### src/rtl/fetch_sequencer.sv
// fetch_sequencer: instruction-fetch controller.
// Owns the PC, runs req/ack fetches against instruction memory, and arbitrates
// branch-over-jump redirects. A one-entry skid register absorbs decode stalls.
// Also handles halt/resume.
// Optional feature macro: PC_ALIGN_CHECK_EN (rejects misaligned redirects and
// pulses align_fault); without it, redirect targets are forced word-aligned.
module fetch_sequencer #(
  parameter logic [31:0] RESET_PC = 32'h0000_0000
) (
  input  logic        clk,
  input  logic        rst,
  input  logic        hlt,
  input  logic        resume,
  input  logic        stall,
  input  logic        br_taken,
  input  logic [31:0] br_pc,
  input  logic        jmp_taken,
  input  logic [31:0] jmp_pc,
  output logic        imem_req,
  output logic [31:0] imem_addr,
  input  logic        imem_ack,
  input  logic [31:0] imem_rdata,
  output logic        if_valid,
  output logic [31:0] if_pc,
  output logic [31:0] if_inst,
  output logic        halted,
  output logic        align_fault
);

  typedef enum logic [1:0] {ST_IDLE, ST_REQ, ST_SKID, ST_HALT} state_t;

  state_t      r_state;
  logic [31:0] r_pc;
  logic        r_if_valid;
  logic [31:0] r_if_pc;
  logic [31:0] r_if_inst;
  logic [31:0] r_skid_pc;
  logic [31:0] r_skid_inst;
  logic        r_squash_pend;
  logic        r_halt_pend;
  logic        r_halted;
  logic        r_align_fault;

  logic        w_redir;
  logic [31:0] w_target_raw;
  logic [31:0] w_target;
  logic        w_misalign;
  logic        w_redir_ok;
  logic        w_halt_now;
  logic [31:0] w_pc_inc;

  // Redirect target selection: branch (execute) wins over jump (decode).
  always_comb begin
    w_redir      = br_taken | jmp_taken;
    w_target_raw = br_taken ? br_pc : jmp_pc;
`ifdef PC_ALIGN_CHECK_EN
    w_misalign   = w_redir && (w_target_raw[1:0] != 2'b00);
    w_target     = w_target_raw;
`else
    w_misalign   = 1'b0;
    w_target     = w_target_raw & ~32'h0000_0003;
`endif
    w_redir_ok   = w_redir & ~w_misalign;
    w_pc_inc     = r_pc + 32'd4;
    // In REQ a halt must wait for the outstanding ack, which is then dropped.
    if (r_state == ST_REQ) w_halt_now = (hlt | r_halt_pend) & imem_ack;
    else                   w_halt_now = hlt;
  end

  // Fetch FSM: PC sequencing, squash tracking, skid handling, halt/resume.
  always_ff @(posedge clk) begin
    if (rst) begin
      r_state       <= ST_IDLE;
      r_pc          <= RESET_PC;
      r_if_valid    <= 1'b0;
      r_if_pc       <= '0;
      r_if_inst     <= '0;
      r_skid_pc     <= '0;
      r_skid_inst   <= '0;
      r_squash_pend <= 1'b0;
      r_halt_pend   <= 1'b0;
      r_halted      <= 1'b0;
      r_align_fault <= 1'b0;
    end else begin
      r_align_fault <= 1'b0;
      if (r_state == ST_HALT) begin
        if (resume && !hlt) begin
          r_state  <= ST_REQ;
          r_halted <= 1'b0;
        end
      end else if (w_halt_now) begin
        r_state       <= ST_HALT;
        r_pc          <= RESET_PC;
        r_if_valid    <= 1'b0;
        r_skid_pc     <= '0;
        r_skid_inst   <= '0;
        r_squash_pend <= 1'b0;
        r_halt_pend   <= 1'b0;
        r_halted      <= 1'b1;
      end else if (r_state == ST_REQ && (hlt || r_halt_pend)) begin
        // Halt armed, ack not yet seen: keep req up, only let decode drain.
        r_halt_pend <= 1'b1;
        if (r_if_valid && !stall) r_if_valid <= 1'b0;
      end else begin
        r_align_fault <= w_misalign;
        if (w_redir_ok) begin
          r_pc          <= w_target;
          r_if_valid    <= 1'b0;
          r_skid_pc     <= '0;
          r_skid_inst   <= '0;
          // Ack in the same cycle is discarded here, so nothing to squash later.
          r_squash_pend <= (r_state == ST_REQ) && !imem_ack;
          r_state       <= ST_REQ;
        end else begin
          case (r_state)
            ST_IDLE: r_state <= ST_REQ;
            ST_REQ: begin
              if (imem_ack && r_squash_pend) begin
                r_squash_pend <= 1'b0;
                if (r_if_valid && !stall) r_if_valid <= 1'b0;
              end else if (imem_ack && (!r_if_valid || !stall)) begin
                r_if_inst  <= imem_rdata;
                r_if_pc    <= r_pc;
                r_if_valid <= 1'b1;
                r_pc       <= w_pc_inc;
              end else if (imem_ack) begin
                r_skid_inst <= imem_rdata;
                r_skid_pc   <= r_pc;
                r_pc        <= w_pc_inc;
                r_state     <= ST_SKID;
              end else if (r_if_valid && !stall) begin
                r_if_valid <= 1'b0;
              end
            end
            ST_SKID: begin
              if (!stall) begin
                r_if_inst   <= r_skid_inst;
                r_if_pc     <= r_skid_pc;
                r_if_valid  <= 1'b1;
                r_skid_pc   <= '0;
                r_skid_inst <= '0;
                r_state     <= ST_REQ;
              end
            end
            default: r_state <= ST_IDLE;
          endcase
        end
      end
    end
  end

  assign imem_req    = (r_state == ST_REQ);
  assign imem_addr   = r_pc;
  assign if_valid    = r_if_valid;
  assign if_pc       = r_if_pc;
  assign if_inst     = r_if_inst;
  assign halted      = r_halted;
  assign align_fault = r_align_fault;

endmodule

### config.mk
export PLATFORM = ihp-sg13g2
export DESIGN_NAME = fetch_sequencer
export DESIGN_NICKNAME = d
export VERILOG_FILES = /design/src/rtl/fetch_sequencer.sv
export SDC_FILE = /design/constraint.sdc
export NUM_CORES = 1
export LEC_CHECK = 0
export BUFFER_PORTS_ARGS = -buffer_cell sg13g2_buf_2
export CAP_MARGIN = 15
export CORE_AREA = 24 24 195 198
export CTS_CLUSTER_SIZE = 4
export DETAILED_ROUTE_END_ITERATION = 8
export DIE_AREA = 0 0 219 222
export PLACE_DENSITY = 0.91
export SLEW_MARGIN = 20
export SYNTH_ARGS = -nofsm -noshare
export SYNTH_HDL_FRONTEND = slang
export SYNTH_SLANG_ARGS = --single-unit
### constraint.sdc
create_clock -name clk -period 2.7 [get_ports clk]
set_clock_uncertainty 0.15 [all_clocks]
set_input_delay 0.81 -clock clk [delete_from_list [all_inputs] [get_ports clk]]
set_output_delay 0.81 -clock clk [all_outputs]
set_load 0.05 [all_outputs]
==> key figures, run 1 <==
Floorplan
  – Die Span X: between 200 and 250 um
  – Initial Utilization: between 60 and 70%
  – # rows: 45
  – Die ar.: just under 0.05 mm2
  – Die Height: 222 um
  – I/O Pins: roughly 200
  – Core area: 0.0291 mm2
  – Taps Inserted: 0

STA
  – RSZ-0062 raised after global routing: false
  – Pins over their fanout limit: 1
  – Fin crit share: between 80% and 90%
  – Worst-Margin Slew: 428 ps
  – Fmax: 457 MHz
  – Setup WS post-layout: 509 ps
  – Slew HR: about 83%
  – Fin. Hold Viols: 0
  – Final setup viols: 0
  – Fin. max-slew vios: 0
  – Crit path time final: around 2200 ps
  – Setup tns final: 0 ps

Power and ir drop
  – Sw Share: 20.1%
  – Power Density: 303 mW/mm2
  – Psw: roughly 1.3 mW
  – Comb pwr share: 11.2%
  – Int Pwr: 5.31 mW
  – Max IR drop VDD: 5330 uV
  – Clock share of power: 38.3%
  – Sequential Power Share: 50.5%
  – Leakage: 597 nW

Finish
  – Register area: 0.00784 mm2
  – Final core occ: 75.5%
  – Most common cell after layout, fill and taps aside: buf_2
  – Share of cells above drive strength 1: 16.2%
  – # diodes: 0
  – Fin nets: 1,709
  – Fill cell count: around 1,200
  – Area of the multi-input gates: 0.00804 mm2
  – Most frequent cells in the layout: buf_2, dfrbpq_1, tiehi, buf_1, nor3_1
  – Area Growth Syn to Fin: 24.7%

Setup path
  – Critical path's most frequent cell: buf_1
  – Crit path kind: reg2reg
  – Crit-path slowest cell: a21oi_1
  – Worst reg2reg path startpoint: r_state[1]
  – Worst r2r path cells: 9
  – Crit-path leading delay family: buffers and inverters
  – Crit path DAT: 2250 ps
  – Max incr delay on CP: between 300 and 400 ps
  – Reg2Reg Capture Point: if_inst[30]
  – CP required: 2760 ps
  – CP Cell Sequence: buf_1, nand2b_1, buf_1, o21ai_1, a21oi_1, buf_1, buf_1, nor3_1, nor3_1
  – CP startpoint kind: flop
  – Reg2Reg Setup Slack: 510 ps
  – Max FO, Critical Path: 8
  – Number of buffers and inverters on the critical path: 4
  – Worst setup EP type: flop

Run
  – Max Cap Viol: 0

Global route
  – Aggregate global routing overflow: 0
  – First-pass GRT wire length: roughly 71,000 um
  – Tot GR Track Use: between 10% and 20%
  – Vias in the first global route: 10,200
  – Antenna violations before repair: 0
  – Largest net degree at the start of global routing: 17

Yosys
  – Yosys reg bits: 160
  – Area contributors post-synth: dfrbpq_1, nor3_1, a21oi_1
  – Sequential share of the synthesized area: 44.5%
  – Unique masters post-synth: 35
  – Yosys warns: 1
  – Avg Inst Size Synth: ~15 um2
  – Yosys top cell area share: around 45%
  – Leading area contributor after synthesis: dfrbpq_1
  – Synthesized area: 0.0176 mm2
  – Post-Synthesis Cells: 1,182

Routing
  – DR pass1 iterations: 5
  – Routed wire length: 46,600 um
  – DRC Markers: 0
  – Via-per-instance ratio: 6.56
  – Remaining antenna violation count: 0
  – Initial DRC count: around 950
  – Routed vias: around 11,000
  – Routed length per instance: 29.1 um

CTS
  – CTS H-Tree Depth: 5
  – CTS tree: built
  – Clock Tree Buf Depth: 3
  – Hold buffer count at CTS: 0
  – Sink Count: 160
  – Clock slew at reported path FFs: 30 ps
  – Post-cts resize count: 0
  – Root Driver: buf_8
  – Number of post-CTS setup repair buffers: 0
  – Worst skew pair latency: 370 ps
  – Num CTS Buffers: 49

Run status
  – Status: complete, but fails checks
  – Failing checks: fanout limit

Hold path
  – Number of cells on the worst hold path: 2
  – HP Start: if_pc[13]
  – Hold EP: if_pc[13]
  – Min-Delay Path Class: reg2reg

Placed design
  – Placement Setup Slack: 280 ps
  – PortBufs: 194
  – Placer Congestion: 0.574
  – Hpwl dp: 35,300 um
==> synthesized netlist by cell type <==
cell type  instances
a21o_1            43
a21oi_1          119
a221oi_1          29
a22oi_1           15
and2_1            11
and3_1             3
and4_1             6
buf_1             93
buf_2             46
buf_4              9
buf_8              5
dfrbpq_1         160
inv_1             67
inv_2              1
mux2_1            36
nand2_1           41
nand2b_1          46
nand3_1           26
nand3b_1           4
nand4_1           56
nor2_1            73
nor2_2             1
nor2b_1           10
nor3_1           152
nor3_2             2
nor4_1            38
nor4_2             3
o21ai_1           72
or2_1              4
or3_1              1
or4_1              5
tiehi              1
tielo              1
xnor2_1            1
xor2_1             2
==> layer usage <==
metal	vias to the layer above	share of wire [%]	wire, um	track usage [%]
Metal1	5009	-	-	-
Metal2	4829	47	22100	31.6
Metal3	673	45	20900	19.6
Metal4	11	7.7	3580	0.734
Metal5	-	0.12	56	0
==> cell families after synthesis <==
logic type / count (synthesis) / share of synthesized area, %
buffers and inverters: 221 / 9.73
DFF: 160 / 44.5
muxes: 36 / 3.71
xor gates and xnor gates: 3 / 0.247
AOI/OAI and AO/OA: 278 / 16.3
other: 2 / 0.0825
and+or+nand+nor: 482 / 25.4
==> power by group through the flow <==
stage / registers, mW / clock network [mW] / logic (mW)
CTS: 3.36 / 2.56 / 0.727
global placement: 3.38 / 0 / 0.695
global route: 3.36 / 2.68 / 0.808
floorplan: 3.45 / 0 / 0.429
detailed placement: 3.38 / 0 / 0.714
finish: 3.36 / 2.55 / 0.746
==> how the worst max path moves through the flow <==
| stage | startpoint | endpoint | slack [ps] | cells past startpoint |
|---|---|---|---|---|
| detailed placement | stall | r_skid_inst[6] | 280 | 9 |
| global placement | br_taken | imem_addr[27] | 340 | 11 |
| finish | r_state[1] | if_inst[30] | 510 | 9 |
| CTS | r_state[0] | imem_req | 550 | 4 |
| global route | r_state[1] | if_inst[30] | 380 | 9 |
| floorplan | br_taken | r_skid_pc[16] | 660 | 10 |
==> worst min-delay path, cell delays in order, from the launching register on <==
cell and delay, ps:
dfrbpq_1 170, a21oi_1 40, nor3_1 40
==> state kept, by name, indices dropped and copies added, names as in the netlist <==
signal,cells
r_skid_pc,30
if_inst,32
imem_addr,30
r_squash_pend,1
r_skid_inst,32
if_pc,30
halted,1
r_state,2
r_halt_pend,1
if_valid,1
==> stage by stage <==
| step | hold slack, ps | power (mW) | cells | instance area [um2] |
|---|---|---|---|---|
| after floorplan | 128 | 3.88 | 1345 | 18800 |
| after global placement | 131 | 4.07 | 1554 | 20400 |
| after CTS | 140 | 6.64 | 1603 | 21900 |
| after global routing | 152 | 6.85 | 1603 | 21900 |
| after detailed placement | 133 | 4.10 | 1554 | 20400 |
| final | 138 | 6.65 | 1603 | 21900 |
==> area by class of cell <==
class	count	share of cell area, %
Tie cell	165	5.46
Inverter	68	1.69
Multi-Input combinational cell	799	36.6
Clock buffer	49	6.85
Sequential cell	160	35.7
Timing Repair Buffer	362	13.6
Power figures use the tool's default switching activity.
==> inputs of run 2 (changes only) <==
Settings changed: ABC_AREA set to 1, CORE_AREA 24 24 195 198 to 24 24 201 204, DIE_AREA 0 0 219 222 to 0 0 225 228, PLACE_DENSITY 0.91 to 0.81.
Clock period 2.7 ns to 1.8 ns, I/O delays scaled along.
==> run 2 against run 1 <==
The run ends with fanout limit, setup timing unresolved. Cell count rose by 1.7%. Highest routed layer unchanged. Critical path depth rose by 9. Largest cell class is now sequential cells. Sequential power rose by 58%.
==> key figures, run 2 <==
Run status
  – Status: complete, but fails checks
  – Failing checks: fanout limit, setup timing

Floorplan
  – Core area: 0.0307 mm2 (+5.7%)
  – Taps Inserted: 0 (unchanged)
  – I/O Pins: 204 (unchanged)
  – Die Height: 228 um (+2.7%)
  – Initial Utilization: 49.9% (-11 points)
  – Die ar.: 0.0513 mm2 (+5.5%)
  – # rows: 46 (+2.2%)
  – Die Span X: 225 um (+2.7%)

Placed design
  – Placed cell count: 1,523 (-2.0%)
  – Hpwl dp: 31,500 um (-11%)
  – Area after DPL: 0.0200 mm2 (-2.2%)
  – Placement Setup Slack: -418 ps (-698 ps)
  – Placer Congestion: 0.582 (+1.4%)
  – PortBufs: 194 (unchanged)

Routing
  – Routed length per instance: 26.0 um (-11%)
  – Metal3 wire len: 18,400 um (-12%)
  – Top layer in use: Metal5
  – Routed length on Metal2: 21,500 um (-2.7%)
  – Initial DRC count: 592 (-38%)
  – DR pass1 iterations: 4 (-1)
  – Remaining antenna violation count: 0 (unchanged)
  – Routed vias: 9,372 (-11%)
  – Routed wire length: 42,400 um (-9.1%)
  – WL Metal4: 2450 um (-31%)
  – Via-per-instance ratio: 5.75 (-12%)
  – DRC Markers: 0 (unchanged)

Yosys
  – Leading area contributor after synthesis: dfrbpq_1
  – Yosys top cell area share: 51.1% (+6.6 points)
  – Synth cell count leaders: a21oi_1, dfrbpq_1, nor2_1, o21ai_1, buf_1
  – Most used DFF post-synth: dfrbpq_1
  – Most numerous cell in the Yosys netlist: a21oi_1
  – Sequential share of the synthesized area: 51.1% (+6.6 points)
  – Synthesized area: 0.0153 mm2 (-13%)
  – Avg Inst Size Synth: 14.8 um2 (-0.32%)
  – Area contributors post-synth: dfrbpq_1, a21oi_1, nor2_1
  – Yosys warns: 1 (unchanged)
  – Unique masters post-synth: 30 (-14%)
  – Post-Synthesis Cells: 1,033 (-13%)
  – Yosys reg bits: 160 (unchanged)

Power and ir drop
  – Leakage: 700 nW (+17%)
  – Power Total: 10.8 mW (+62%)
  – Int Pwr: 8.49 mW (+60%)
  – Sw Share: 21.3% (+1.1 points)
  – Comb pwr share: 15.2% (+4.0 points)
  – Sequential Power Share: 49.1% (-1.4 points)
  – Power Density: 483 mW/mm2 (+59%)
  – Max IR drop VDD: 7620 uV (+43%)
  – Psw: 2.29 mW (+71%)
  – Clock share of power: 35.7% (-2.6 points)

CTS
  – Num CTS Buffers: 49 (unchanged)
  – Clock Tree Buf Depth: 3 (unchanged)
  – Root Driver: buf_8
  – Hold buffer count at CTS: 0 (unchanged)
  – CTS tree: built
  – Worst skew pair latency: 370 ps (about the same)
  – Sink Count: 160 (unchanged)
  – Clock slew at reported path FFs: 30 ps (about the same)
  – CTS H-Tree Depth: 5 (unchanged)

STA
  – Slew HR: 91.7% (+8.8 points)
  – Fin. max-slew vios: 0 (unchanged)
  – Crit path time final: 2490 ps (+296 ps)
  – Worst-Margin Slew: 208 ps (-220 ps)
  – Fin crit share: 138% (+57 points)
  – Fmax: 402 MHz (-12%)
  – Hold_ws: 152 ps (+13.7 ps)
  – RSZ-0062 raised after global routing: true
  – Pins over their fanout limit: 1 (unchanged)
  – Final setup viols: 20 (+20)
  – Setup WS post-layout: -687 ps (-1200 ps)
  – Fin. Hold Viols: 0 (unchanged)

Setup path
  – Crit path kind: reg2reg
  – CP required: 1900 ps (-860 ps)
  – Reg2Reg Setup Slack: -690 ps (-1200 ps)
  – Reg2Reg Capture Point: imem_addr[30]
  – Worst reg2reg path startpoint: imem_addr[2]
  – Crit path DAT: 2590 ps (+340 ps)
  – Worst r2r path cells: 18 (+9)
  – CP startpoint kind: flop
  – Worst setup EP type: flop
  – Max FO, Critical Path: 3 (-5)

Global route
  – Antenna violations before repair: 0 (unchanged)
  – Vias in the first global route: 9,216 (-9.5%)
  – Tot GR Track Use: 10.4% (-2.2 points)
  – First-pass GRT wire length: 62,100 um (-13%)
  – Aggregate global routing overflow: 0 (unchanged)
  – Largest net degree at the start of global routing: 17 (unchanged)

Finish
  – Share of cells above drive strength 1: 26.8% (+11 points)
  – Most common cell after layout, fill and taps aside: buf_2
  – # diodes: 0 (unchanged)
  – Most frequent cells in the layout: buf_2, a21oi_1, buf_1, tiehi, dfrbpq_1
  – Fin area: 0.0223 mm2 (+1.8%)
  – Fill cell count: 1,348 (+14%)
  – Non-filler cells, final: 1,630 (+1.7%)
  – Area Growth Syn to Fin: 45.7%
  – Fin nets: 1,734 (+1.5%)

Hold path
  – HP Start: r_skid_pc[13]
  – Hold EP: r_skid_pc[13]
  – Min-Delay Path Class: reg2reg
  – Number of cells on the worst hold path: 2 (unchanged)

Run
  – Max Cap Viol: 0 (unchanged)
[run 2: metrics by stage]
stage                     utilization, %  TNS (ps)
after floorplan                        -     -6620
after global placement              65.1    -14000
after detailed placement            65.1    -19180
after CTS                           71.2     -4450
after global routing                72.8    -13200
final                               72.8     -8650
[run 2: cell type report]
class | instances | area, um2 | share of cell area (%)
inverter | 61 | 379 | 1.70
multi-input combinational | 727 | 6900 | 30.9
timing repair buffer | 466 | 4500 | 20.2
tie | 165 | 1200 | 5.36
sequential | 160 | 7850 | 35.1
clock buffer | 51 | 1520 | 6.80
[run 2: metal layers]
metal,global-route usage (%),up-vias
Metal1,-,4701
Metal2,26.1,4282
Metal3,16.4,385
Metal4,0.344,4
Metal5,0,-
[run 2: what timing repair did]
item                                    4_1_cts  5_1_grt
setup buffers                                40       21
pin swaps                                     9       23
gates resized for setup                      16       57
endpoints found under the setup margin       15       86
[run 2: cell families (layout without fill, tap and decap cells)]
group	count (synthesis)	after routing	share of synthesized area (%)
buffers and inverters	144	578	6.71
AND/OR/NAND/NOR	370	370	20.1
flip-flops	160	160	51.1
XOR/XNOR	2	2	0.189
other	2	165	0.0946
AO/OA/AOI/OAI	355	355	21.8
[run 2: worst max-delay path by stage]
stage	startpoint	endpoint	slack (ps)	cells past startpoint
4_1_cts	imem_addr[4]	imem_addr[31]	-390	16
2_1_floorplan	imem_addr[3]	imem_addr[31]	-530	14
6_report	imem_addr[2]	imem_addr[30]	-690	18
3_3_place_gp	imem_addr[3]	imem_addr[28]	-300	15
3_5_place_dp	imem_addr[3]	imem_addr[31]	-420	16
5_1_grt	imem_addr[2]	imem_addr[30]	-860	18
[run 2: power groups by stage]
| stage | registers [mW] | clock network [mW] | logic (mW) |
|---|---|---|---|
| 5_1_grt | 5.31 | 4.03 | 1.77 |
| 4_1_cts | 5.29 | 3.86 | 1.52 |
| 3_3_place_gp | 5.32 | 0 | 1.47 |
| 3_5_place_dp | 5.33 | 0 | 1.50 |
| 6_report | 5.30 | 3.85 | 1.64 |
| 2_1_floorplan | 5.46 | 0 | 0.862 |
[run 2: worst max-delay path, stage by stage, from the launching register on]
cell      delay [ps]
dfrbpq_2         190
nand3_1          140
nor3_2           140
nand4_1          200
nor3_2           130
nand4_1          120
buf_2            120
nor3_2            80
nand4_1          170
nor3_2           190
nand4_1          130
buf_2            120
nor3_2           130
nand2_2          100
buf_1             90
nand2_2           30
nand2_2           50
nand2_2           40
a21oi_2           50
